This run uses the IHP SG13G2 PDK with a modified .lib file. The gates' delay, capacitance and power values were changed, so the results differ from those of the original IHP SG13G2. The other PDK files (.lef, .gds, wire RC) are unchanged.

`src/rtl/mem_port_arbiter_if.sv`:
```
// Bundle of signals between the arbiter and its three neighbours: the instruction-fetch
// requester (i_*), the EX/MEM data requester (d_*), and the shared memory port (mem_*).
//  slave  : arbiter view. It takes the requests and mem_rdata/mem_resp, and drives the
//           responses and the memory command.
//  master : environment view, the mirror image of slave.
interface mem_port_arbiter_if #(
  parameter int ADDR_W = 32,
  parameter int DATA_W = 32,
  parameter int MASK_W = 4
);
  logic              i_read;
  logic [ADDR_W-1:0] i_addr;
  logic [DATA_W-1:0] i_rdata;
  logic              i_resp;
  logic              d_read;
  logic              d_write;
  logic [ADDR_W-1:0] d_addr;
  logic [DATA_W-1:0] d_wdata;
  logic [MASK_W-1:0] d_wmask;
  logic [DATA_W-1:0] d_rdata;
  logic              d_resp;
  logic              mem_read;
  logic              mem_write;
  logic [ADDR_W-1:0] mem_addr;
  logic [DATA_W-1:0] mem_wdata;
  logic [MASK_W-1:0] mem_byte_enable;
  logic [DATA_W-1:0] mem_rdata;
  logic              mem_resp;

  modport slave (
    input  i_read, i_addr, d_read, d_write, d_addr, d_wdata, d_wmask, mem_rdata, mem_resp,
    output i_rdata, i_resp, d_rdata, d_resp,
           mem_read, mem_write, mem_addr, mem_wdata, mem_byte_enable
  );

  modport master (
    output i_read, i_addr, d_read, d_write, d_addr, d_wdata, d_wmask, mem_rdata, mem_resp,
    input  i_rdata, i_resp, d_rdata, d_resp,
           mem_read, mem_write, mem_addr, mem_wdata, mem_byte_enable
  );
endinterface

```
`src/rtl/mem_port_arbiter.sv`:
```
// Shares one memory port between instruction fetch (I) and the data side (D).
// Arbitration happens once per transaction, and ties go round-robin. Memory commands
// are registered. Each response goes back to the side that owns the port, in the same
// cycle as mem_resp.
// Ports:
//  clk      rising-edge clock
//  rst      asynchronous active-low reset
//  bus      request / response / memory-command bundle (slave view)
//  busy     port is serving a transaction
//  owner_d  port is serving the D side
module mem_port_arbiter #(
  parameter int ADDR_W = 32,
  parameter int DATA_W = 32,
  parameter int MASK_W = 4,
  parameter bit PRIO_D = 1'b1
) (
  input  logic                 clk,
  input  logic                 rst,
  mem_port_arbiter_if.slave    bus,
  output logic                 busy,
  output logic                 owner_d
);

  typedef enum logic [1:0] {IDLE, SERVE_I, SERVE_D} state_t;

  state_t            state;
  state_t            state_next;
  logic              last_d;      // side that completed most recently: 1 = D, 0 = I
  logic              req_i;
  logic              req_d;
  logic              grant_i;
  logic              grant_d;
  logic              done;
  logic              mem_read_q;
  logic              mem_write_q;
  logic [ADDR_W-1:0] mem_addr_q;
  logic [DATA_W-1:0] mem_wdata_q;
  logic [MASK_W-1:0] mem_be_q;

  assign req_i = bus.i_read;
  assign req_d = bus.d_read | bus.d_write;
  assign done  = (state != IDLE) && bus.mem_resp;

  // On a response cycle only the other side may be granted. The owner's request is
  // still asserted then, and granting it again would issue a duplicate transaction.
  always_comb begin
    state_next = state;
    grant_i    = 1'b0;
    grant_d    = 1'b0;
    case (state)
      IDLE: begin
        if (req_i && req_d) begin
          if (last_d) grant_i = 1'b1;
          else        grant_d = 1'b1;
        end else if (req_i) begin
          grant_i = 1'b1;
        end else if (req_d) begin
          grant_d = 1'b1;
        end
      end
      SERVE_I: if (bus.mem_resp && req_d) grant_d = 1'b1;
      SERVE_D: if (bus.mem_resp && req_i) grant_i = 1'b1;
      default: state_next = IDLE;
    endcase
    if (grant_i)      state_next = SERVE_I;
    else if (grant_d) state_next = SERVE_D;
    else if (done)    state_next = IDLE;
  end

  always_ff @(posedge clk or negedge rst) begin
    if (!rst) begin
      state       <= IDLE;
      last_d      <= !PRIO_D;
      mem_read_q  <= 1'b0;
      mem_write_q <= 1'b0;
      mem_addr_q  <= '0;
      mem_wdata_q <= '0;
      mem_be_q    <= '0;
    end else begin
      state <= state_next;
      if (done) last_d <= (state == SERVE_D);
      if (grant_i) begin
        mem_read_q  <= 1'b1;
        mem_write_q <= 1'b0;
        mem_addr_q  <= bus.i_addr;
        mem_wdata_q <= '0;
        mem_be_q    <= '1;
      end else if (grant_d) begin
        // A write takes precedence when both d_read and d_write are asserted.
        mem_read_q  <= !bus.d_write;
        mem_write_q <= bus.d_write;
        mem_addr_q  <= bus.d_addr;
        mem_wdata_q <= bus.d_wdata;
        mem_be_q    <= bus.d_write ? bus.d_wmask : '1;
      end else if (done) begin
        mem_read_q  <= 1'b0;
        mem_write_q <= 1'b0;
      end
    end
  end

  assign bus.mem_read        = mem_read_q;
  assign bus.mem_write       = mem_write_q;
  assign bus.mem_addr        = mem_addr_q;
  assign bus.mem_wdata       = mem_wdata_q;
  assign bus.mem_byte_enable = mem_be_q;

  assign bus.i_resp  = (state == SERVE_I) && bus.mem_resp;
  assign bus.d_resp  = (state == SERVE_D) && bus.mem_resp;
  assign bus.i_rdata = (state == SERVE_I) ? bus.mem_rdata : '0;
  assign bus.d_rdata = (state == SERVE_D) ? bus.mem_rdata : '0;

  assign busy    = (state != IDLE);
  assign owner_d = (state == SERVE_D);

endmodule

```
`src/flat_wrapper.sv`:
```
// flat-port wrapper written by rule: the top's interface ports become plain ports
module mem_port_arbiter_flat 
#(
  parameter int ADDR_W = 32,
  parameter int DATA_W = 32,
  parameter int MASK_W = 4,
  parameter bit PRIO_D = 1'b1
)
  (clk, rst, busy, owner_d, bus_i_read, bus_i_addr, bus_d_read, bus_d_write, bus_d_addr, bus_d_wdata, bus_d_wmask, bus_mem_rdata, bus_mem_resp, bus_i_rdata, bus_i_resp, bus_d_rdata, bus_d_resp, bus_mem_read, bus_mem_write, bus_mem_addr, bus_mem_wdata, bus_mem_byte_enable);
  mem_port_arbiter_if #(.ADDR_W(ADDR_W), .DATA_W(DATA_W), .MASK_W(MASK_W)) bus_i ();
  input  logic clk;
  input  logic rst;
  output logic busy;
  output logic owner_d;
  input wire logic [$bits(bus_i.i_read)-1:0] bus_i_read;
  input wire logic [$bits(bus_i.i_addr)-1:0] bus_i_addr;
  input wire logic [$bits(bus_i.d_read)-1:0] bus_d_read;
  input wire logic [$bits(bus_i.d_write)-1:0] bus_d_write;
  input wire logic [$bits(bus_i.d_addr)-1:0] bus_d_addr;
  input wire logic [$bits(bus_i.d_wdata)-1:0] bus_d_wdata;
  input wire logic [$bits(bus_i.d_wmask)-1:0] bus_d_wmask;
  input wire logic [$bits(bus_i.mem_rdata)-1:0] bus_mem_rdata;
  input wire logic [$bits(bus_i.mem_resp)-1:0] bus_mem_resp;
  output wire logic [$bits(bus_i.i_rdata)-1:0] bus_i_rdata;
  output wire logic [$bits(bus_i.i_resp)-1:0] bus_i_resp;
  output wire logic [$bits(bus_i.d_rdata)-1:0] bus_d_rdata;
  output wire logic [$bits(bus_i.d_resp)-1:0] bus_d_resp;
  output wire logic [$bits(bus_i.mem_read)-1:0] bus_mem_read;
  output wire logic [$bits(bus_i.mem_write)-1:0] bus_mem_write;
  output wire logic [$bits(bus_i.mem_addr)-1:0] bus_mem_addr;
  output wire logic [$bits(bus_i.mem_wdata)-1:0] bus_mem_wdata;
  output wire logic [$bits(bus_i.mem_byte_enable)-1:0] bus_mem_byte_enable;
  assign bus_i.i_read = bus_i_read;
  assign bus_i.i_addr = bus_i_addr;
  assign bus_i.d_read = bus_d_read;
  assign bus_i.d_write = bus_d_write;
  assign bus_i.d_addr = bus_d_addr;
  assign bus_i.d_wdata = bus_d_wdata;
  assign bus_i.d_wmask = bus_d_wmask;
  assign bus_i.mem_rdata = bus_mem_rdata;
  assign bus_i.mem_resp = bus_mem_resp;
  assign bus_i_rdata = bus_i.i_rdata;
  assign bus_i_resp = bus_i.i_resp;
  assign bus_d_rdata = bus_i.d_rdata;
  assign bus_d_resp = bus_i.d_resp;
  assign bus_mem_read = bus_i.mem_read;
  assign bus_mem_write = bus_i.mem_write;
  assign bus_mem_addr = bus_i.mem_addr;
  assign bus_mem_wdata = bus_i.mem_wdata;
  assign bus_mem_byte_enable = bus_i.mem_byte_enable;
  mem_port_arbiter #(.ADDR_W(ADDR_W), .DATA_W(DATA_W), .MASK_W(MASK_W), .PRIO_D(PRIO_D)) u_core (.clk(clk), .rst(rst), .bus(bus_i), .busy(busy), .owner_d(owner_d));
endmodule
```
`config.mk`:
```
export PLATFORM = ihp-sg13g2
export DESIGN_NAME = mem_port_arbiter_flat
export DESIGN_NICKNAME = d
export VERILOG_FILES = /design/src/rtl/mem_port_arbiter_if.sv /design/src/rtl/mem_port_arbiter.sv /design/src/flat_wrapper.sv
export SDC_FILE = /design/constraint.sdc
export NUM_CORES = 1
export LEC_CHECK = 0
export BUFFER_PORTS_ARGS = -buffer_cell sg13g2_buf_1
export CAP_MARGIN = 20
export CORE_UTILIZATION = 40
export CTS_BUF_LIST = sg13g2_buf_16
export CTS_CLUSTER_DIAMETER = 60
export CTS_CLUSTER_SIZE = 6
export DETAILED_ROUTE_END_ITERATION = 12
export LIB_FILES = /design/modified/sg13g2_stdcell_typ_1p20V_25C.lib
export PLACE_DENSITY = 0.75
export SYNTH_ARGS = -nofsm -noshare
export SYNTH_HDL_FRONTEND = slang
export SYNTH_SLANG_ARGS = --single-unit
export TNS_END_PERCENT = 100
```
`constraint.sdc`:
```
create_clock -name clk -period 1.1 [get_ports clk]
set_input_delay 0.165 -clock clk [delete_from_list [all_inputs] [get_ports clk]]
set_output_delay 0.165 -clock clk [all_outputs]
set_load 0.01 [all_outputs]
```
`ihp-sg13g2_excerpts/config.mk`:
```
# From ihp-sg13g2/config.mk (excerpt)
# The design's config.mk overrides what is set with ?=.
export DONT_USE_CELLS += \
sg13g2_lgcp_1 \
sg13g2_sighold \
sg13g2_slgcp_1 \
sg13g2_dfrbp_2
export IO_PLACER_V ?= Metal2
export IO_PLACER_H ?= Metal3
export CORE_MARGIN ?= 17.5
export PLACE_DENSITY ?= 0.65
export MIN_ROUTING_LAYER    ?= Metal2
export MAX_ROUTING_LAYER    ?= Metal5
```
`ihp-sg13g2_excerpts/tech.lef`:
```
# From ihp-sg13g2/lef/sg13g2_tech.lef (excerpt)
LAYER Metal1
  TYPE ROUTING ;
  DIRECTION HORIZONTAL ;
  PITCH 0.42 ;
  WIDTH 0.16 ;
END Metal1
LAYER Metal2
  TYPE ROUTING ;
  DIRECTION VERTICAL ;
  PITCH 0.48 ;
  WIDTH 0.20 ;
END Metal2
LAYER Metal3
  TYPE ROUTING ;
  DIRECTION HORIZONTAL ;
  PITCH 0.42 ;
  WIDTH 0.20 ;
END Metal3
LAYER Metal4
  TYPE ROUTING ;
  DIRECTION VERTICAL ;
  PITCH 0.48 ;
  WIDTH 0.20 ;
END Metal4
LAYER Metal5
  TYPE ROUTING ;
  DIRECTION HORIZONTAL ;
  PITCH 0.42 ;
  WIDTH 0.20 ;
END Metal5
# From ihp-sg13g2/lef/sg13g2_stdcell.lef (excerpt)
SITE CoreSite
  CLASS CORE ;
  SIZE 0.48 BY 3.78 ;
END CoreSite
```
`ihp-sg13g2_excerpts/setRC.tcl`:
```
# From ihp-sg13g2/setRC.tcl (excerpt)
# kohm/um and pF/um, for estimates until the routed wires are extracted.
set_layer_rc -layer Metal2 -resistance 2.53519E-03 -capacitance 1.69121E-04
set_layer_rc -layer Metal3 -resistance 1.54329E-03 -capacitance 1.82832E-04
set_layer_rc -layer Metal4 -resistance 6.31424E-04 -capacitance 1.66454E-04
set_layer_rc -layer Metal5 -resistance 6.84051E-04 -capacitance 8.57431E-05
set_wire_rc -signal -resistance 2.07259E-03 -capacitance 1.73072E-04
set_wire_rc -clock -resistance 2.48603E-03 -capacitance 1.44812E-04
```
`ihp-sg13g2_excerpts/modified/cells.lib`:
```
/* Modified .lib (not the original IHP SG13G2 values) */
/* An excerpt, not the whole library; the values are the modified ones that the flow read. Cells:
   for some kinds of gate, the type with the most instances after synthesis (run 1). Some cells of
   the worst setup path after layout (run 1) are included. Some of that path's arcs have their delay
   table, with only the index points near the path's slews and loads. Further tables are examples,
   with their first few index points only. Other cells, attributes and tables are omitted. */
/* /design/modified/sg13g2_stdcell_typ_1p20V_25C.lib (modified) */
library (sg13g2_stdcell_typ_1p20V_25C) {
  delay_model : table_lookup;
  capacitive_load_unit (1,pf);
  leakage_power_unit : "1pW";
  time_unit : "1ns";
  voltage_unit : "1V";
  input_threshold_pct_fall : 50;
  input_threshold_pct_rise : 50;
  nom_voltage : 1.2;
  output_threshold_pct_fall : 50;
  output_threshold_pct_rise : 50;
  slew_lower_threshold_pct_fall : 20;
  slew_lower_threshold_pct_rise : 20;
  slew_upper_threshold_pct_fall : 80;
  slew_upper_threshold_pct_rise : 80;
  power_lut_template (POWER_7x7ds1) {
    variable_1 : input_transition_time;
    variable_2 : total_output_net_capacitance;
  }
  lu_table_template (TIMING_DELAY_7x7ds1) {
    variable_1 : input_net_transition;
    variable_2 : total_output_net_capacitance;
  }
  power_lut_template (passive_POWER_7x1ds1) {
    variable_1 : input_transition_time;
  }
  cell (sg13g2_a21oi_1) {
    area : 9.072;
    cell_leakage_power : 125.925;
    pin (Y) {
      direction : "output";
      function : "!((A1*A2)+B1)";
      timing () {
        related_pin : "A1";
        timing_sense : negative_unate;
        timing_type : combinational;
        cell_rise (TIMING_DELAY_7x7ds1) {
          index_1 ("0.0186, 0.0966");
          index_2 ("0.001, 0.0234, 0.039");
          values ( \
            "0.0328371, 0.125092, 0.188115", \
            "0.0508535, 0.147813, 0.211133" \
          );
        }
      }
    }
    pin (A1) {
      direction : "input";
      capacitance : 0.00373726;
      rise_capacitance : 0.00370254;
      fall_capacitance : 0.00377198;
    }
    pin (A2) {
      direction : "input";
      capacitance : 0.00378137;
      rise_capacitance : 0.00383882;
      fall_capacitance : 0.00372392;
    }
    pin (B1) {
      direction : "input";
      capacitance : 0.00356908;
      rise_capacitance : 0.00365651;
      fall_capacitance : 0.00348166;
    }
  }
  cell (sg13g2_and2_1) {
    area : 9.072;
    cell_leakage_power : 229.809;
    pin (X) {
      direction : "output";
      function : "(A*B)";
      timing () {
        related_pin : "B";
        timing_sense : positive_unate;
        timing_type : combinational;
        cell_rise (TIMING_DELAY_7x7ds1) {
          index_1 ("0.0186, 0.0966");
          index_2 ("0.001, 0.0234");
          values ( \
            "0.0793681, 0.156472", \
            "0.113996, 0.191984" \
          );
        }
      }
      internal_power () {
        related_pin : "B";
        rise_power (POWER_7x7ds1) {
          index_1 ("0.0186, 0.0966");
          index_2 ("0.001, 0.0234, 0.039");
          values ( \
            "0.00889983, 0.00935822, 0.00936089", \
            "0.00861905, 0.00902938, 0.0091391" \
          );
        }
      }
    }
    pin (A) {
      direction : "input";
      capacitance : 0.00241543;
      rise_capacitance : 0.00241715;
      fall_capacitance : 0.0024137;
    }
    pin (B) {
      direction : "input";
      capacitance : 0.00240931;
      rise_capacitance : 0.00246002;
      fall_capacitance : 0.0023586;
    }
  }
  cell (sg13g2_buf_1) {
    area : 7.2576;
    cell_leakage_power : 127.968;
    pin (X) {
      direction : "output";
      function : "A";
    }
    pin (A) {
      direction : "input";
      capacitance : 0.00298767;
      rise_capacitance : 0.0030264;
      fall_capacitance : 0.00294895;
    }
  }
  cell (sg13g2_buf_2) {
    area : 9.072;
    pin (X) {
      direction : "output";
      function : "A";
      timing () {
        related_pin : "A";
        timing_sense : positive_unate;
        timing_type : combinational;
        cell_rise (TIMING_DELAY_7x7ds1) {
          index_1 ("0.0186, 0.0966");
          index_2 ("0.001, 0.0468, 0.078");
          values ( \
            "0.0465367, 0.104748, 0.141073", \
            "0.077612, 0.13672, 0.173005" \
          );
        }
      }
    }
    pin (A) {
      direction : "input";
      capacitance : 0.00345742;
      rise_capacitance : 0.00351516;
      fall_capacitance : 0.00339969;
    }
  }
  cell (sg13g2_dfrbpq_1) {
    area : 48.9888;
    cell_leakage_power : 1189.5;
    pin (Q) {
      direction : "output";
      function : "IQ";
    }
    pin (CLK) {
      direction : "input";
      capacitance : 0.00354519;
      rise_capacitance : 0.00380077;
      fall_capacitance : 0.00324701;
      internal_power () {
        rise_power (passive_POWER_7x1ds1) {
          index_1 ("0.0186, 0.0966, 0.174");
          values ( \
            "0.0157969, 0.0152445, 0.0152823" \
          );
        }
      }
    }
    pin (D) {
      direction : "input";
      capacitance : 0.00181711;
      rise_capacitance : 0.0018042;
      fall_capacitance : 0.00183004;
    }
    pin (RESET_B) {
      direction : "input";
      capacitance : 0.00651092;
      rise_capacitance : 0.00652364;
      fall_capacitance : 0.00650033;
    }
    ff (IQ,IQN) {
      clear : "RESET_B'";
      clocked_on : "CLK";
      next_state : "D";
    }
  }
  cell (sg13g2_dfrbpq_2) {
    area : 50.8032;
    pin (Q) {
      direction : "output";
      function : "IQ";
      timing () {
        related_pin : "CLK";
        timing_sense : non_unate;
        timing_type : rising_edge;
        cell_rise (TIMING_DELAY_7x7ds1) {
          index_1 ("0.0186, 0.0966, 0.174");
          index_2 ("0.001, 0.0468, 0.078");
          values ( \
            "0.120585, 0.172256, 0.203619", \
            "0.14762, 0.199285, 0.230624", \
            "0.166115, 0.217768, 0.249078" \
          );
        }
      }
    }
    pin (CLK) {
      direction : "input";
      capacitance : 0.0035572;
      rise_capacitance : 0.00381321;
      fall_capacitance : 0.00325851;
    }
    pin (D) {
      direction : "input";
      capacitance : 0.0018218;
      rise_capacitance : 0.00180906;
      fall_capacitance : 0.00183455;
    }
    pin (RESET_B) {
      direction : "input";
      capacitance : 0.00656732;
      rise_capacitance : 0.00658058;
      fall_capacitance : 0.00655628;
    }
    ff (IQ,IQN) {
      clear : "RESET_B'";
      clocked_on : "CLK";
      next_state : "D";
    }
  }
  cell (sg13g2_inv_1) {
    area : 5.4432;
    cell_leakage_power : 148.688;
    pin (Y) {
      direction : "output";
      function : "!(A)";
      timing () {
        related_pin : "A";
        timing_sense : negative_unate;
        timing_type : combinational;
        cell_rise (TIMING_DELAY_7x7ds1) {
          index_1 ("0.0186, 0.0966");
          index_2 ("0.001, 0.0234, 0.039");
          values ( \
            "0.0195365, 0.0806521, 0.12173", \
            "0.0378417, 0.12101, 0.163725" \
          );
        }
      }
    }
    pin (A) {
      direction : "input";
      capacitance : 0.0028101;
      rise_capacitance : 0.00286082;
      fall_capacitance : 0.0027594;
    }
  }
  cell (sg13g2_nand2_1) {
    area : 7.2576;
    cell_leakage_power : 103.994;
    pin (Y) {
      direction : "output";
      function : "!(A*B)";
      timing () {
        related_pin : "A";
        timing_sense : negative_unate;
        timing_type : combinational;
        cell_rise (TIMING_DELAY_7x7ds1) {
          index_1 ("0.0186, 0.0966");
          index_2 ("0.001, 0.0234, 0.039");
          values ( \
            "0.0302149, 0.115524, 0.173028", \
            "0.0581284, 0.172252, 0.231807" \
          );
        }
      }
      internal_power () {
        related_pin : "B";
        rise_power (POWER_7x7ds1) {
          index_1 ("0.0186, 0.0966, 0.174");
          index_2 ("0.001, 0.0234");
          values ( \
            "0.00195651, 0.00210449", \
            "0.0018035, 0.00196796", \
            "0.00192019, 0.0019061" \
          );
        }
      }
    }
    pin (A) {
      direction : "input";
      capacitance : 0.00268391;
      rise_capacitance : 0.00272271;
      fall_capacitance : 0.00264512;
    }
    pin (B) {
      direction : "input";
      capacitance : 0.00276965;
      rise_capacitance : 0.00287931;
      fall_capacitance : 0.00265999;
    }
  }
  cell (sg13g2_nor2b_1) {
    area : 9.072;
    cell_leakage_power : 194.084;
    pin (Y) {
      direction : "output";
      function : "!(A+!B_N)";
    }
    pin (A) {
      direction : "input";
      capacitance : 0.00298195;
      rise_capacitance : 0.00305733;
      fall_capacitance : 0.00290657;
    }
    pin (B_N) {
      direction : "input";
      capacitance : 0.00231125;
      rise_capacitance : 0.00234205;
      fall_capacitance : 0.00228045;
    }
  }
  cell (sg13g2_nor2b_2) {
    area : 12.7008;
    pin (Y) {
      direction : "output";
      function : "!(A+!B_N)";
      timing () {
        related_pin : "B_N";
        timing_sense : positive_unate;
        timing_type : combinational;
        cell_rise (TIMING_DELAY_7x7ds1) {
          index_1 ("0.0186, 0.0966");
          index_2 ("0.001, 0.0468, 0.078");
          values ( \
            "0.091912, 0.250359, 0.355423", \
            "0.136403, 0.294989, 0.400386" \
          );
        }
      }
    }
    pin (A) {
      direction : "input";
      capacitance : 0.00578508;
      rise_capacitance : 0.00594454;
      fall_capacitance : 0.00562564;
    }
    pin (B_N) {
      direction : "input";
      capacitance : 0.00273408;
      rise_capacitance : 0.00277952;
      fall_capacitance : 0.00268864;
    }
  }
  cell (sg13g2_o21ai_1) {
    area : 9.072;
    cell_leakage_power : 288.739;
    pin (Y) {
      direction : "output";
      function : "!((A1+A2)*B1)";
      timing () {
        related_pin : "A1";
        timing_sense : negative_unate;
        timing_type : combinational;
        cell_rise (TIMING_DELAY_7x7ds1) {
          index_1 ("0.0186, 0.0966, 0.174");
          index_2 ("0.001, 0.0234, 0.039");
          values ( \
            "0.0748625, 0.250462, 0.370702", \
            "0.10679, 0.286756, 0.407313", \
            "0.12755, 0.317817, 0.438815" \
          );
        }
      }
    }
    pin (A1) {
      direction : "input";
      capacitance : 0.00384357;
      rise_capacitance : 0.00394917;
      fall_capacitance : 0.00373797;
    }
    pin (A2) {
      direction : "input";
      capacitance : 0.00380828;
      rise_capacitance : 0.0040214;
      fall_capacitance : 0.00359517;
    }
    pin (B1) {
      direction : "input";
      capacitance : 0.00365898;
      rise_capacitance : 0.00376157;
      fall_capacitance : 0.00355639;
    }
  }
  cell (sg13g2_or2_1) {
    area : 9.072;
    cell_leakage_power : 221.747;
    pin (X) {
      direction : "output";
      function : "(A+B)";
      timing () {
        related_pin : "A";
        timing_sense : positive_unate;
        timing_type : combinational;
        cell_rise (TIMING_DELAY_7x7ds1) {
          index_1 ("0.0186, 0.0966, 0.174");
          index_2 ("0.001, 0.0234, 0.039");
          values ( \
            "0.0721494, 0.156596, 0.212191", \
            "0.119719, 0.204836, 0.260498", \
            "0.150396, 0.236626, 0.292236" \
          );
        }
      }
    }
    pin (A) {
      direction : "input";
      capacitance : 0.00229594;
      rise_capacitance : 0.00228715;
      fall_capacitance : 0.00230472;
    }
    pin (B) {
      direction : "input";
      capacitance : 0.00213632;
      rise_capacitance : 0.00218453;
      fall_capacitance : 0.0020881;
    }
  }
}
```
# results with the modified .lib
Word-level counts from Yosys, hierarchy flattened
Index checks and enable logic that the tools add are counted.

Eq/ne operators: 3. Multiplexer cells: 29. Bitwise gates (word level): 1. Reduce and logical (&&, ||, !) cells: 12.

Operator list (count): two-way mux 32 bit (6); two-way mux 1 bit (14); two-way mux 4 bit (3); two-way mux 2 bit (4); logical AND 1 bit (6); != test 4 x 1 -> 1 bit (second input constant) (1); case mux 1 bit (2 select lines) (2); nonzero test 2 bit (2); nonzero test 3 bit (1); OR reduction 3 bit (1); == test 2 x 1 -> 1 bit (second input constant) (1); == test 2 bit (second input constant) (1); zero test 2 bit (1); zero test 1 bit (1); OR 1 bit (1).

Bits in registers: 73. Logic and storage cells: 52.

Longest topological paths before layout
Gate-level depths: netlist (run 1).

Word-level depth: 7. Mapped depth: 7. Mapped depth without buffers: 4.

Least setup slack after synthesis (run 1)
Ideal clock, no wire load.

Path kind: input port to flip-flop. Start point: input bus_d_write. End point: register u_core.mem_addr_q[0] (netlist: u_core.bus.mem_addr[0]). Arrival: 0.834 ns. Required time: 1.011 ns. Slack: 0.177 ns. Cell stages on the path: 7. Cells stage by stage: or2_1 a221oi_1 buf_2 nand2b_2 buf_4 buf_8 o21ai_1.

Longest elaborated chain between the ends: 6.

Ends and longest elaborated chain: start, declared (RTL line flat_wrapper.sv:18) `input wire logic [$bits(bus_i.d_write)-1:0] bus_d_write;`; OR 1 bit * (RTL line mem_port_arbiter.sv:41) `assign req_d = bus.d_read | bus.d_write;`; two-way mux 1 bit (RTL line mem_port_arbiter.sv:57) `end else if (req_d) begin`; two-way mux 1 bit (RTL line mem_port_arbiter.sv:55) `end else if (req_i) begin`; two-way mux 1 bit (RTL line mem_port_arbiter.sv:52) `if (req_i && req_d) begin`; case mux 1 bit (2 select lines) (RTL line mem_port_arbiter.sv:50) `case (state)`; nonzero test 2 bit (no line); end signal, assigned (RTL line mem_port_arbiter.sv:85) `mem_addr_q <= bus.i_addr;`; end signal, assigned (RTL line mem_port_arbiter.sv:92) `mem_addr_q <= bus.d_addr;`; end, declared (RTL line mem_port_arbiter.sv:36) `logic [ADDR_W-1:0] mem_addr_q;`.

Mark *: on every way between the ends. The rest lies on a longest branch, timed or not. A chain may end at the register's enable or synchronous reset.

Worst setup path after layout (run 1)
Start point: register u_core.state[0]. End point: output bus_i_rdata[12].

Longest elaborated chain between the ends: 2.

Ends and longest elaborated chain: start, declared (RTL line mem_port_arbiter.sv:26) `state_t state;`; start signal, assigned (RTL line mem_port_arbiter.sv:80) `state <= state_next;`; == test 2 x 1 -> 1 bit (RTL line mem_port_arbiter.sv:110) `assign bus.i_rdata = (state == SERVE_I) ? bus.mem_rdata : '0;`; two-way mux 32 bit (RTL line mem_port_arbiter.sv:110); end, declared (RTL line flat_wrapper.sv:24) `output wire logic [$bits(bus_i.i_rdata)-1:0] bus_i_rdata;`.

Every way passes these cells.

Use of the excerpt's cells after synthesis (run 1)
Cells by type: dfrbpq_1 (count 73, area 3576.2 µm²); and2_1 (count 66, area 598.8 µm²); nand2_1 (count 65, area 471.7 µm²); a21oi_1 (count 39, area 353.8 µm²); inv_1 (count 35, area 190.5 µm²); o21ai_1 (count 34, area 308.4 µm²); buf_1 (count 17, area 123.4 µm²); buf_2 (count 9, area 81.6 µm²); nor2b_1 (count 5, area 45.4 µm²); or2_1 (count 2, area 18.1 µm²); types not in the excerpt (13) (count 55, area 639.2 µm²); all cells (count 400, area 6407.2 µm²).

Cell delays on the worst setup path of the routed design (run 1)
With extracted wires. A load is pins plus wire; the timer also models wire resistance, so a delay can differ from the table's value at that load.

Path kind: flip-flop to output port. Clock arrival at the launching flip-flop: 0.1856 ns.

Arc by arc: dfrbpq_2 (pins CLK to Q, edge in and out rise to rise, input wire delay 0.0000 ns, input transition 0.0205 ns, fanout 5, load 0.0290 pF, cell delay 0.1526 ns, output arrival 0.3382 ns); buf_8 (pins A to X, edge in and out rise to rise, input wire delay 0.0006 ns, input transition 0.0504 ns, fanout 3, load 0.0177 pF, cell delay 0.0646 ns, output arrival 0.4034 ns); nor2b_2 (pins B_N to Y, edge in and out rise to rise, input wire delay 0.0002 ns, input transition 0.0196 ns, fanout 2, load 0.0091 pF, cell delay 0.1204 ns, output arrival 0.5239 ns); buf_2 (pins A to X, edge in and out rise to rise, input wire delay 0.0000 ns, input transition 0.0668 ns, fanout 1, load 0.0151 pF, cell delay 0.0837 ns, output arrival 0.6076 ns); buf_8 (pins A to X, edge in and out rise to rise, input wire delay 0.0004 ns, input transition 0.0353 ns, fanout 3, load 0.0672 pF, cell delay 0.0741 ns, output arrival 0.6821 ns); buf_16 (pins A to X, edge in and out rise to rise, input wire delay 0.0012 ns, input transition 0.0378 ns, fanout 8, load 0.0511 pF, cell delay 0.0621 ns, output arrival 0.7454 ns); buf_16 (pins A to X, edge in and out rise to rise, input wire delay 0.0013 ns, input transition 0.0223 ns, fanout 8, load 0.0328 pF, cell delay 0.0530 ns, output arrival 0.7998 ns); and2_1 (pins B to X, edge in and out rise to rise, input wire delay 0.0006 ns, input transition 0.0183 ns, fanout 1, load 0.0071 pF, cell delay 0.1003 ns, output arrival 0.9006 ns); buf_2 (pins A to X, edge in and out rise to rise, input wire delay 0.0001 ns, input transition 0.0469 ns, fanout 1, load 0.0149 pF, cell delay 0.0755 ns, output arrival 0.9762 ns).

Arrival: 0.9764 ns. Required time: 0.9350 ns. Slack: -0.0414 ns.

# results with the modified .lib
==> metrics.md, run 1 <==
| Metric | Value |
|---|---|
| Pwr dens | `1930 nW/um^2` |
| Fillcell total | `753` |
| Commonest cells after routing, fill and taps aside | `289 x buf_1, 71 x dfrbpq_1, 65 x and2_1, 61 x buf_2, 41 x inv_1` |
| Initial antenna violation count | `0` |
| All-layer global routing usage | `10.1%` |
| Unrepaired setup endpoints after global routing | `true` |
| Largest family of logic cells by synthesized area | `simple AND/OR/NAND/NOR gates` |
| Final instance area | `10700 um^2` |
| Xor/xnor cell area share of the yosys netlist | `0%` |
| CTS root buf | `buf_16` |
| Crit path max-delay cell type | `dfrbpq_2` |
| Achievable clock frequency | `0.876 GHz` |
| Outcome | `finished, violations left` |
| CP Class | `reg -> out` |
| Startpoint types | `flip-flop` |
| YS warnings | `1` |
| Post-route DRC | `0` |
| Non-filler cells, final | `782` |
| Crit-path cells | `buf_8 -> nor2b_2 -> buf_2 -> buf_8 -> buf_16 -> buf_16 -> and2_1 -> buf_2` |
| Post-layout util | `68.2%` |
| Area Overhead vs Synth | `67.6%` |
| Nets | `915` |
| Core Rows | `33` |
| Clk sinks | `73` |
| DPL Wire Length | `16400 um` |
| Most common cell after layout, fill and taps aside | `buf_1` |
| Count of port buffers added during placement | `275` |
| Cells after Synth | `400` |
| GR Overflow Total | `0` |
| CP required | `0.94 ns` |
| MaxCap Viol Count | `0` |
| Die ar. | `26100 um^2` |
| Top FF cell, synth | `dfrbpq_1` |
| #FFs+latches synth | `73` |
| Cells after DPL | `724` |
| Critical Path End Type | `output pin` |
| Leakage | `626 nW` |
| Sequential share of the synthesized area | `55.8%` |
| Chip height | `162 um` |
| Total Wirelength | `21100 um` |
| Hold Startpoint | `bus_d_wdata[4]` |
| CP Max Fanout | `8` |
| Pre-CTS WS | `-0.136 ns` |
| Largest stage delay on the critical path | `0.15 ns` |
| Tapcells | `0` |
| Power Total | `20.8 mW` |
| First-pass GRT wire length | `30000 um` |
| Fraction of the mapped netlist area in simple logic gates | `19.9%` |
| Vias in the first global route | `4228` |
| R2R Path Start | `u_core.state[0]` |
| Tmin final | `1.14 ns` |
| Max Transition Viols Final | `0` |
| Post-place instance area | `8880 um^2` |
| Main area contributors after synthesis | `dfrbpq_1 56%, and2_1 9.3%, nand2_1 7.4%` |
| Vias per inst | `5.37` |
| Cts hold-fix bufs | `0` |
| Mux cell area share after synthesis | `0%` |
| Max-fanout violation count | `1` |
| DR vias | `4203` |
| Setup_tns | `-0.571 ns` |
| Worst hold path class | `in -> reg` |
| Syn avg cell area | `16.0 um^2` |
| Depth of the CTS H-tree | `4` |
| Initial DRC count | `193` |
| Cell taking the most area after synthesis | `dfrbpq_1` |
| Core area | `15700 um^2` |
| Wirelength per Cell | `27.0 um` |
| Final hold violations | `0` |
| TritonRoute pass-1 iters | `4` |
| Share of layout cells above drive strength 1 | `20.7%` |
| Worst skew pair latency | `0.19 ns` |
| Max-slew headroom | `91.1%` |
| Fin worst setup slack | `-0.0415 ns` |
| Compound-Gate Fraction of Synth Area | `16.7%` |
| Synth cell types | `23` |
| GP Congestion | `0.584` |
| Post-synth top area share | `55.8%` |
| TritonCTS clock tree | `built` |
| Diode count | `0` |
| Worst hold path cell count | `3` |
| Crit path launch | `u_core.state[0]` |
| Tcrit/Tclk final | `104%` |
| Failing checks | `max-fanout violations, negative setup slack` |
| Syn nets | `538` |
| Peak VDD IR | `36600 uV` |
| Delay-heaviest family, CP | `buffers and inverters` |
| # IOs | `276` |
| Initial core utilization | `40.7%` |
| Slew @ Worst Pin | `0.222 ns` |
| CTS Buf Count | `17` |
| Worst Path Buf+Inv | `6` |
| Remaining antenna violation count | `0` |
| Critical path depth | `8` |
| Die width | `162 um` |
| Largest net degree at the start of global routing | `17` |
| Hold slack | `0.118 ns` |
| Clk slew on worst S/H paths | `0.02 ns` |
| Clock buffer depth | `2` |
| Synthesized cell area | `6410 um^2` |
| Fin Clk Skew | `0.00607 ns` |
| Setup Viol. Count Final | `27` |
| Worst Reg-to-Reg Cells | `9` |
| Critical Path AT | `0.98 ns` |
## final cells by class
class | instances | area [um^2] | share of cell area [%]
clock buffer | 17 | 771 | 7.18
inverter | 35 | 192 | 1.79
timing repair buffer | 388 | 3650 | 34.0
sequential | 73 | 3580 | 33.3
clock inverter | 7 | 38.1 | 0.355
multi-input combinational | 262 | 2510 | 23.4
## tightest hold or removal path: cells and delay by family
family / cells / cell delay, ns
and+or+nand+nor: 1 / 0.04
buffers and inverters: 1 / 0.05
AOI/OAI and AO/OA: 1 / 0.03
## final timing paths
path	to	slack, ns
worst max-delay path	bus_i_rdata[12]	-0.04
worst min-delay path	u_core.bus.mem_wdata[4]	0.12
worst max register to register	u_core.bus.mem_addr[24]	-0.03
worst min register to register	u_core.last_d	0.21
max in group asynchronous	u_core.bus.mem_wdata[11]	0.59
min in group asynchronous	u_core.bus.mem_wdata[7]	0.26
## kinds of logic (layout without fill, tap and decap cells)
family | Yosys count | after routing
AOI/OAI and AO/OA | 110 | 110
buffers and inverters | 65 | 447
DFF | 73 | 73
and+or+nand+nor | 152 | 152
## state kept, by name, summed over array words and instances, names as in the netlist
register / count
u_core.bus.mem_byte_enable: 4
u_core.bus.mem_read: 1
u_core.bus.mem_write: 1
u_core.last_d: 1
u_core.bus.mem_wdata: 32
u_core.bus.mem_addr: 32
u_core.state: 2
## per-layer routing
metal / GRT usage [%] / wire length [um]
Metal2: 26.7 / 12400
Metal5: 0 / 0
Metal4: 0.434 / 371
Metal3: 14.8 / 8330
## repair_timing
item | in CTS | in global routing
pin swaps | 7 | 23
resized for setup | 27 | 128
hold endpoints to repair | 0 | 0
setup buffers | 35 | 9
endpoints found under the setup margin | 92 | 117
## where the power goes
| part | switching [mW] | internal [mW] |
|---|---|---|
| logic | 3.27 | 4.82 |
| clock network | 1.11 | 3.66 |
| registers | 0.423 | 7.49 |
| total | 4.80 | 16.0 |
## cells in the mapped netlist (3+ instances only)
cell type  count
buf_1         17
dfrbpq_1      73
buf_2          9
inv_1         35
nand2_1       65
o21ai_1       34
a21oi_1       39
a21o_1         3
nor2b_1        5
and2_1        66
a22oi_1       33
nor3_1         5
buf_8          3
Note: power is estimated with default switching activity, not from simulation.
==> run 2: changes to the inputs <==
ABC_AREA = 1   (was not set)
SLEW_MARGIN = 20   (was not set)
TNS_END_PERCENT = not set   (was 100)
# results with the modified .lib
==> metrics.md, run 2 <==
| Metric | Value |
|---|---|
| Outcome | `finished, violations left` |
| Failing checks | `max-fanout violations` |
| Synth cell types | `16 (-30%)` |
| Setup Viol. Count Final | `0 (-100%)` |
| Total Wirelength | `18900 um (-10%)` |
| Pint | `14.4 mW (-9.6%)` |
| Remaining antenna violation count | `0 (unchanged)` |
| Clock buffer depth | `2 (unchanged)` |
| Worst hold path cell count | `3 (unchanged)` |
| TritonRoute pass-1 iters | `4 (unchanged)` |
| Switching share of power | `23.6% (+0.50 points)` |
| Chip height | `161 um (about the same)` |
| Pwr dens | `1940 nW/um^2 (+0.44%)` |
| MaxCap Viol Count | `0 (unchanged)` |
| DPL Wire Length | `16200 um (-1.2%)` |
| Tapcells | `0 (unchanged)` |
| CP Class | `reg -> reg` |
| Hold Startpoint | `bus_i_addr[21]` |
| DR vias | `3794 (-9.7%)` |
| Max-fanout violation count | `1 (unchanged)` |
| First-pass GRT wire length | `28000 um (-6.7%)` |
| Count of port buffers added during placement | `275 (unchanged)` |
| Power Total | `18.9 mW (-9.0%)` |
| Max-slew headroom | `90.7% (-0.39 points)` |
| Syn nets | `553 (+2.8%)` |
| Sequential share of the synthesized area | `56.0% (+0.14 points)` |
| CP Max Fanout | `6 (-2)` |
| Fin Clk Skew | `0.00380 ns (-0.00228 ns)` |
| Main area contributors after synthesis | `dfrbpq_1 56%, nor2_1 7.8%, nand2_1 7.6%` |
| Commonest cells after routing, fill and taps aside | `304 x buf_1, 73 x dfrbpq_1, 66 x inv_1, 65 x nand2_1, 61 x nor2_1` |
| Area Overhead vs Synth | `52.2%` |
| Metal4 routed WL | `281 um (-24%)` |
| Largest stage delay on the critical path | `0.14 ns (about the same)` |
| Worst Reg-to-Reg Cells | `9 (unchanged)` |
| R2r endpoint | `u_core.bus.mem_wdata[4]` |
| Post-route DRC | `0 (unchanged)` |
| #FFs+latches synth | `73 (unchanged)` |
| Seq pwr share | `43.3% (+5.2 points)` |
| # IOs | `276 (unchanged)` |
| Worst skew pair latency | `0.19 ns (about the same)` |
| Synthesized cell area | `6390 um^2 (-0.25%)` |
| Cells after Synth | `415 (+3.8%)` |
| Switching power | `4.47 mW (-7.0%)` |
| Top FF cell, synth | `dfrbpq_1` |
| Tcrit/Tclk final | `93.6% (-10 points)` |
| Unrepaired setup endpoints after global routing | `true` |
| Leakage | `674 nW (+7.6%)` |
| Vias per inst | `5.02 (-6.6%)` |
| Slew @ Worst Pin | `0.232 ns (+0.00985 ns)` |
| R2R setup slack | `0.07 ns (+0.10 ns)` |
| Syn avg cell area | `15.4 um^2 (-3.9%)` |
| CP required | `1.21 ns (+0.27 ns)` |
| Startpoint types | `flip-flop` |
| Crit path max-delay cell type | `dfrbpq_1` |
| List of most frequent post-synthesis cells | `73 x dfrbpq_1, 69 x nor2_1, 67 x nand2_1, 60 x inv_1` |
| Clk pwr share | `25.1% (+2.2 points)` |
| GP Congestion | `0.621 (+6.4%)` |
| R2R Path Start | `u_core.state[1]` |
| Critical Path End Type | `flip-flop` |
| Fin worst setup slack | `0.0699 ns (+0.111 ns)` |
| Worst hold path class | `in -> reg` |
| Initial antenna violation count | `0 (unchanged)` |
| Vias in the first global route | `4000 (-5.4%)` |
| Critical Path AT | `1.14 ns (+0.16 ns)` |
| Final hold violations | `0 (unchanged)` |
| YS warnings | `1 (unchanged)` |
| Hold slack | `0.143 ns (+0.0251 ns)` |
| Die width | `161 um (about the same)` |
| Delay-heaviest family, CP | `simple AND/OR/NAND/NOR gates` |
| Diode count | `0 (unchanged)` |
| Initial DRC count | `160 (-17%)` |
| Largest net degree at the start of global routing | `17 (unchanged)` |
| Tmin final | `1.03 ns (-0.111 ns)` |
| Most common cell after layout, fill and taps aside | `buf_1` |
| Cell taking the most area after synthesis | `dfrbpq_1` |
| Achievable clock frequency | `0.971 GHz (+11%)` |
| Worst Path Buf+Inv | `4 (-2)` |
| CTS Buf Count | `17 (unchanged)` |
| Count leader, synth | `dfrbpq_1` |
| Nets | `889 (-2.8%)` |
| CTS root buf | `buf_16` |
| All-layer global routing usage | `9.51% (-0.63 points)` |
| Comb pwr share | `31.6% (-7.4 points)` |
| GR Overflow Total | `0 (unchanged)` |
| Post-synth top area share | `56.0% (+0.14 points)` |
| Depth of the CTS H-tree | `4 (unchanged)` |
| Top layer reached by signal wires | `Metal5` |
| Core area | `15700 um^2 (-0.38%)` |
| DR WL Metal3 | `7980 um (-4.1%)` |
| Max Transition Viols Final | `0 (unchanged)` |
| WL Metal2 | `10700 um (-14%)` |
| Initial core utilization | `40.7% (+0.051 points)` |
| Pre-CTS WS | `0.00380 ns (+0.140 ns)` |
| Clk slew on worst S/H paths | `0.02 ns (about the same)` |
| Crit-path cells | `nor2_2 -> nand2_2 -> a21oi_2 -> buf_4 -> inv_1 -> buf_2 -> buf_1 -> nor2b_1 -> a21o_1` |
| Core Rows | `33 (unchanged)` |
| Share of layout cells above drive strength 1 | `9.66% (-11 points)` |
| Wirelength per Cell | `25.0 um (-7.3%)` |
| Peak VDD IR | `57900 uV (+58%)` |
| Clk sinks | `73 (unchanged)` |
| TritonCTS clock tree | `built` |
| Die ar. | `26100 um^2 (-0.20%)` |
| Hold endpoint | `u_core.bus.mem_addr[21]` |
run 2: cell types whose count changed after synthesis, sizes merged, moves of 2 or more:
| cell | change |
|---|---|
| a21o | +29 |
| a21oi | -18 |
| nand2 | +3 |
| nor3 | -4 |
| nand2b | -3 |
| buf | -6 |
| o21ai | -34 |
| nor2b | +27 |
| inv | +26 |
| nor2 | +69 |
| or2 | -2 |
| and2 | -66 |
run 2: per-layer routing:
layer | up-vias | track usage, %
Metal1 | 2044 | -
Metal2 | 1685 | 24.8
Metal3 | 63 | 14.5
Metal4 | 2 | 0
Metal5 | - | 0
run 2: area by class of cell:
| type | instances | area (um^2) |
|---|---|---|
| clock buffer | 17 | 771 |
| inverter | 61 | 336 |
| timing repair buffer | 341 | 2690 |
| sequential | 73 | 3580 |
| multi-input combinational | 257 | 2320 |
| clock inverter | 7 | 38.1 |
| fill | 832 | 5960 |
run 2: stage by stage:
stage	area, um^2	instances	util [%]	TNS (ns)
floorplan	6390	415	-	0
global placement	8770	727	55.9	0
detailed placement	8770	727	55.9	0
CTS	9580	750	61.1	0
global route	9730	756	62.0	-0.0266
finish	9730	756	62.0	0
run 2: timing repair:
item / 4_1_cts / 5_1_grt
hold buffers: 0 / 0
pin swaps: 0 / 3
resized for setup: 8 / 28
setup endpoints to repair: 43 / 102
hold endpoints to repair: 0 / 0
setup buffers: 0 / 6
run 2: cells by family after synthesis:
kind of cell           after synthesis  share of synthesized area (%)
AO/OA/AOI/OAI                       85                           14.9
AND/OR/NAND/NOR                    172                           20.6
flip-flops                          73                           56.0
buffers and inverters               85                           8.55
run 2: worst register-to-register path, delay by kind of cell, from the launching register on:
family,cells,stage delay (ns)
AOI/OAI and AO/OA,2,0.14
and+or+nand+nor,3,0.34
buffers and inverters,4,0.32
DFF,1,0.14
run 2: power by group through the flow:
stage | Sequential, mW | Combinational [mW] | Clock, mW
6_report | 8.18 | 5.98 | 4.75
5_1_grt | 8.27 | 6.55 | 4.87
4_1_cts | 8.19 | 5.76 | 4.78
3_5_place_dp | 8.21 | 5.71 | 0
3_3_place_gp | 8.18 | 5.56 | 0
2_1_floorplan | 8.37 | 2.58 | 0
run 2: worst max path at each step:
stage	start	to	cells after the start	slack (ns)
after CTS	u_core.state[0]	u_core.bus.mem_wdata[7]	10	0.005
after floorplan	u_core.state[1]	u_core.bus.mem_addr[15]	9	0.1
final	u_core.state[1]	u_core.bus.mem_wdata[4]	9	0.07
after global placement	bus_i_read	u_core.bus.mem_addr[20]	9	0.02
after detailed placement	bus_i_read	u_core.bus.mem_addr[20]	9	0.004
after global routing	u_core.state[1]	u_core.bus.mem_addr[16]	10	-0.01
==> run 3: changes to the inputs <==
CORE_UTILIZATION = 43   (was 40)
PLACE_DENSITY = 0.8   (was 0.75)
TNS_END_PERCENT = 10   (was not set)
# results with the modified .lib
==> metrics.md, run 3 (synthesized netlist as in run 2, its figures left out) <==
| Metric | Value |
|---|---|
| Vias in the first global route | `4006 (+0.15%)` |
| Register area | `3580 um^2 (about the same)` |
| CTS Buf Count | `17 (unchanged)` |
| Setup Viol. Count Final | `0 (unchanged)` |
| Commonest cells after routing, fill and taps aside | `285 x buf_1, 72 x dfrbpq_1, 64 x inv_1, 64 x nand2_1, 56 x nor2_1` |
| All-layer global routing usage | `10.3% (+0.78 points)` |
| Tcrit/Tclk final | `96.9% (+3.3 points)` |
| Cts hold-fix bufs | `0 (unchanged)` |
| Count of port buffers added during placement | `275 (unchanged)` |
| Seq pwr share | `43.5% (+0.2 points)` |
| Total Wirelength | `19600 um (+3.3%)` |
| Worst skew pair latency | `0.19 ns (about the same)` |
| Achievable clock frequency | `0.938 GHz (-3.4%)` |
| Non-filler cells, final | `755 (-0.13%)` |
| Die width | `157 um (-2.8%)` |
| Clk pwr share | `25.2% (about the same)` |
| Clk slew on worst S/H paths | `0.02 ns (about the same)` |
| Max Transition Viols Final | `0 (unchanged)` |
| Comb pwr share | `31.3% (-0.3 points)` |
| Share of layout cells above drive strength 1 | `14.2% (+4.5 points)` |
| Chip height | `157 um (-2.8%)` |
| Critical Path End Type | `output pin` |
| Most common cell after layout, fill and taps aside | `buf_1` |
| Fin Clk Skew | `0.00313 ns (-0.000670 ns)` |
| Clk sinks | `73 (unchanged)` |
| Fillcell total | `687 (-17%)` |
| Initial antenna violation count | `0 (unchanged)` |
| Tapcells | `0 (unchanged)` |
| Cells after DPL | `728 (+0.14%)` |
| Diode count | `0 (unchanged)` |
| Remaining antenna violation count | `0 (unchanged)` |
| Peak VDD IR | `147000 uV (+150%)` |
| Vias per inst | `5.10 (+1.7%)` |
| DR vias | `3854 (+1.6%)` |
| Max-slew headroom | `91.0% (+0.26 points)` |
| Critical Path AT | `0.90 ns (-0.24 ns)` |
| Largest net degree at the start of global routing | `17 (unchanged)` |
| Area Overhead vs Synth | `52.8%` |
| TritonCTS clock tree | `built` |
| Initial DRC count | `211 (+32%)` |
| Startpoint types | `flip-flop` |
| Leakage | `542 nW (-20%)` |
| CP Max Fanout | `8 (+2)` |
| MaxCap Viol Count | `0 (unchanged)` |
| Post-route DRC | `0 (unchanged)` |
| TritonRoute pass-1 iters | `5 (+1)` |
| Setup_tns | `0 ns (unchanged)` |
| Switching share of power | `24.1% (+0.50 points)` |
| Depth of the CTS H-tree | `4 (unchanged)` |
| Area of the multi-input gates | `2370 um^2 (+2.2%)` |
| Max-fanout violation count | `1 (unchanged)` |
| Outcome | `finished, violations left` |
| Failing checks | `max-fanout violations` |
| # IOs | `276 (unchanged)` |
| Clock buffer depth | `2 (unchanged)` |
| Core Rows | `31 (-6.1%)` |
| Switching power | `4.55 mW (+1.9%)` |
| GR Overflow Total | `0 (unchanged)` |
| Initial core utilization | `44.9% (+4.2 points)` |
| GP Congestion | `0.595 (-4.2%)` |
| DPL Wire Length | `16700 um (+2.7%)` |
| Worst hold path class | `in -> reg` |
| Wirelength per Cell | `25.9 um (+3.5%)` |
| First-pass GRT wire length | `28200 um (+0.83%)` |
| Unrepaired setup endpoints after global routing | `true` |
| Pint | `14.3 mW (-0.85%)` |
| Slew @ Worst Pin | `0.226 ns (-0.00642 ns)` |
| Tmin final | `1.07 ns (+0.0361 ns)` |
| CP Class | `reg -> out` |
| Nets | `888 (-0.11%)` |
| Pwr dens | `1930 nW/um^2 (-0.56%)` |
| Core area | `14200 um^2 (-9.3%)` |
| Die ar. | `24600 um^2 (-5.5%)` |
| Final hold violations | `0 (unchanged)` |
| Pre-CTS WS | `-0.0931 ns (-0.0969 ns)` |
| Fin worst setup slack | `0.0337 ns (-0.0361 ns)` |
| CP required | `0.94 ns (-0.27 ns)` |
| CTS root buf | `buf_16` |
run 3: cell count changes in the layout (fill, tap and decap cells not counted), moves of 2 or more:
cell / before / now
nor2b_2: 2 / 8
buf_2: 20 / 42
nor2b_1: 30 / 24
inv_1: 66 / 64
nor2_1: 61 / 56
nor2_2: 10 / 15
buf_1: 304 / 285
buf_8: 6 / 3
run 3: path summary, 6_finish.rpt:
kind | from | end | slack [ns] | depth (start not counted)
max | u_core.state[0] | bus_d_rdata[3] | 0.03 | 7
min in group asynchronous | rst | u_core.bus.mem_wdata[25] | 0.21 | 1
min | bus_i_addr[16] | u_core.bus.mem_addr[16] | 0.14 | 3
min reg2reg | u_core.bus.mem_byte_enable[2] | u_core.bus.mem_byte_enable[2] | 0.22 | 2
max in group asynchronous | rst | u_core.bus.mem_wdata[10] | 0.41 | 4
max reg2reg | u_core.state[1] | u_core.bus.mem_byte_enable[0] | 0.06 | 11
run 3: area by class of cell:
type | count | area share [%]
sequential | 73 | 36.6
clock buffer | 17 | 7.90
multi-input combinational | 257 | 24.3
timing repair buffer | 340 | 27.3
clock inverter | 7 | 0.390
inverter | 61 | 3.51
run 3: per-stage QoR:
step	utilization (%)	total power, mW	cell area [um^2]	hold WS [ns]
after floorplan	-	11.0	6390	0.214
after global placement	61.2	13.5	8710	0.207
after detailed placement	61.3	13.7	8720	0.217
after CTS	67.2	18.6	9560	0.132
after global routing	68.6	19.7	9770	0.135
final	68.6	18.9	9770	0.143
run 3: power groups by stage:
stage / combinational, mW / clock [mW] / sequential [mW]
final: 5.91 / 4.75 / 8.20
after global routing: 6.47 / 4.90 / 8.30
after CTS: 5.58 / 4.79 / 8.20
after detailed placement: 5.48 / 0 / 8.22
after global placement: 5.28 / 0 / 8.19
after floorplan: 2.58 / 0 / 8.37
run 3: repair_timing:
action	4_1_cts	5_1_grt
resized for setup	12	60
setup buffers	0	3
pin swaps	0	4
endpoints found under the setup margin	36	96
run 3: worst max-delay path, stage by stage (launching register included):
cell and delay [ns]:
dfrbpq_2 0.13, inv_2 0.03, nand2_2 0.09, buf_4 0.10, buf_2 0.10, buf_4 0.08
nor2_1 0.08, buf_1 0.10
run 3: per-layer routing:
metal / routed length (um) / part of all wire, % / global-route usage [%] / up-vias
Metal4: 536 / 2.7 / 0.315 / 0
Metal5: 0 / 0 / 0 / -
Metal1: - / - / - / 2040
Metal2: 10300 / 52 / 26.4 / 1725
Metal3: 8760 / 45 / 15.6 / 89
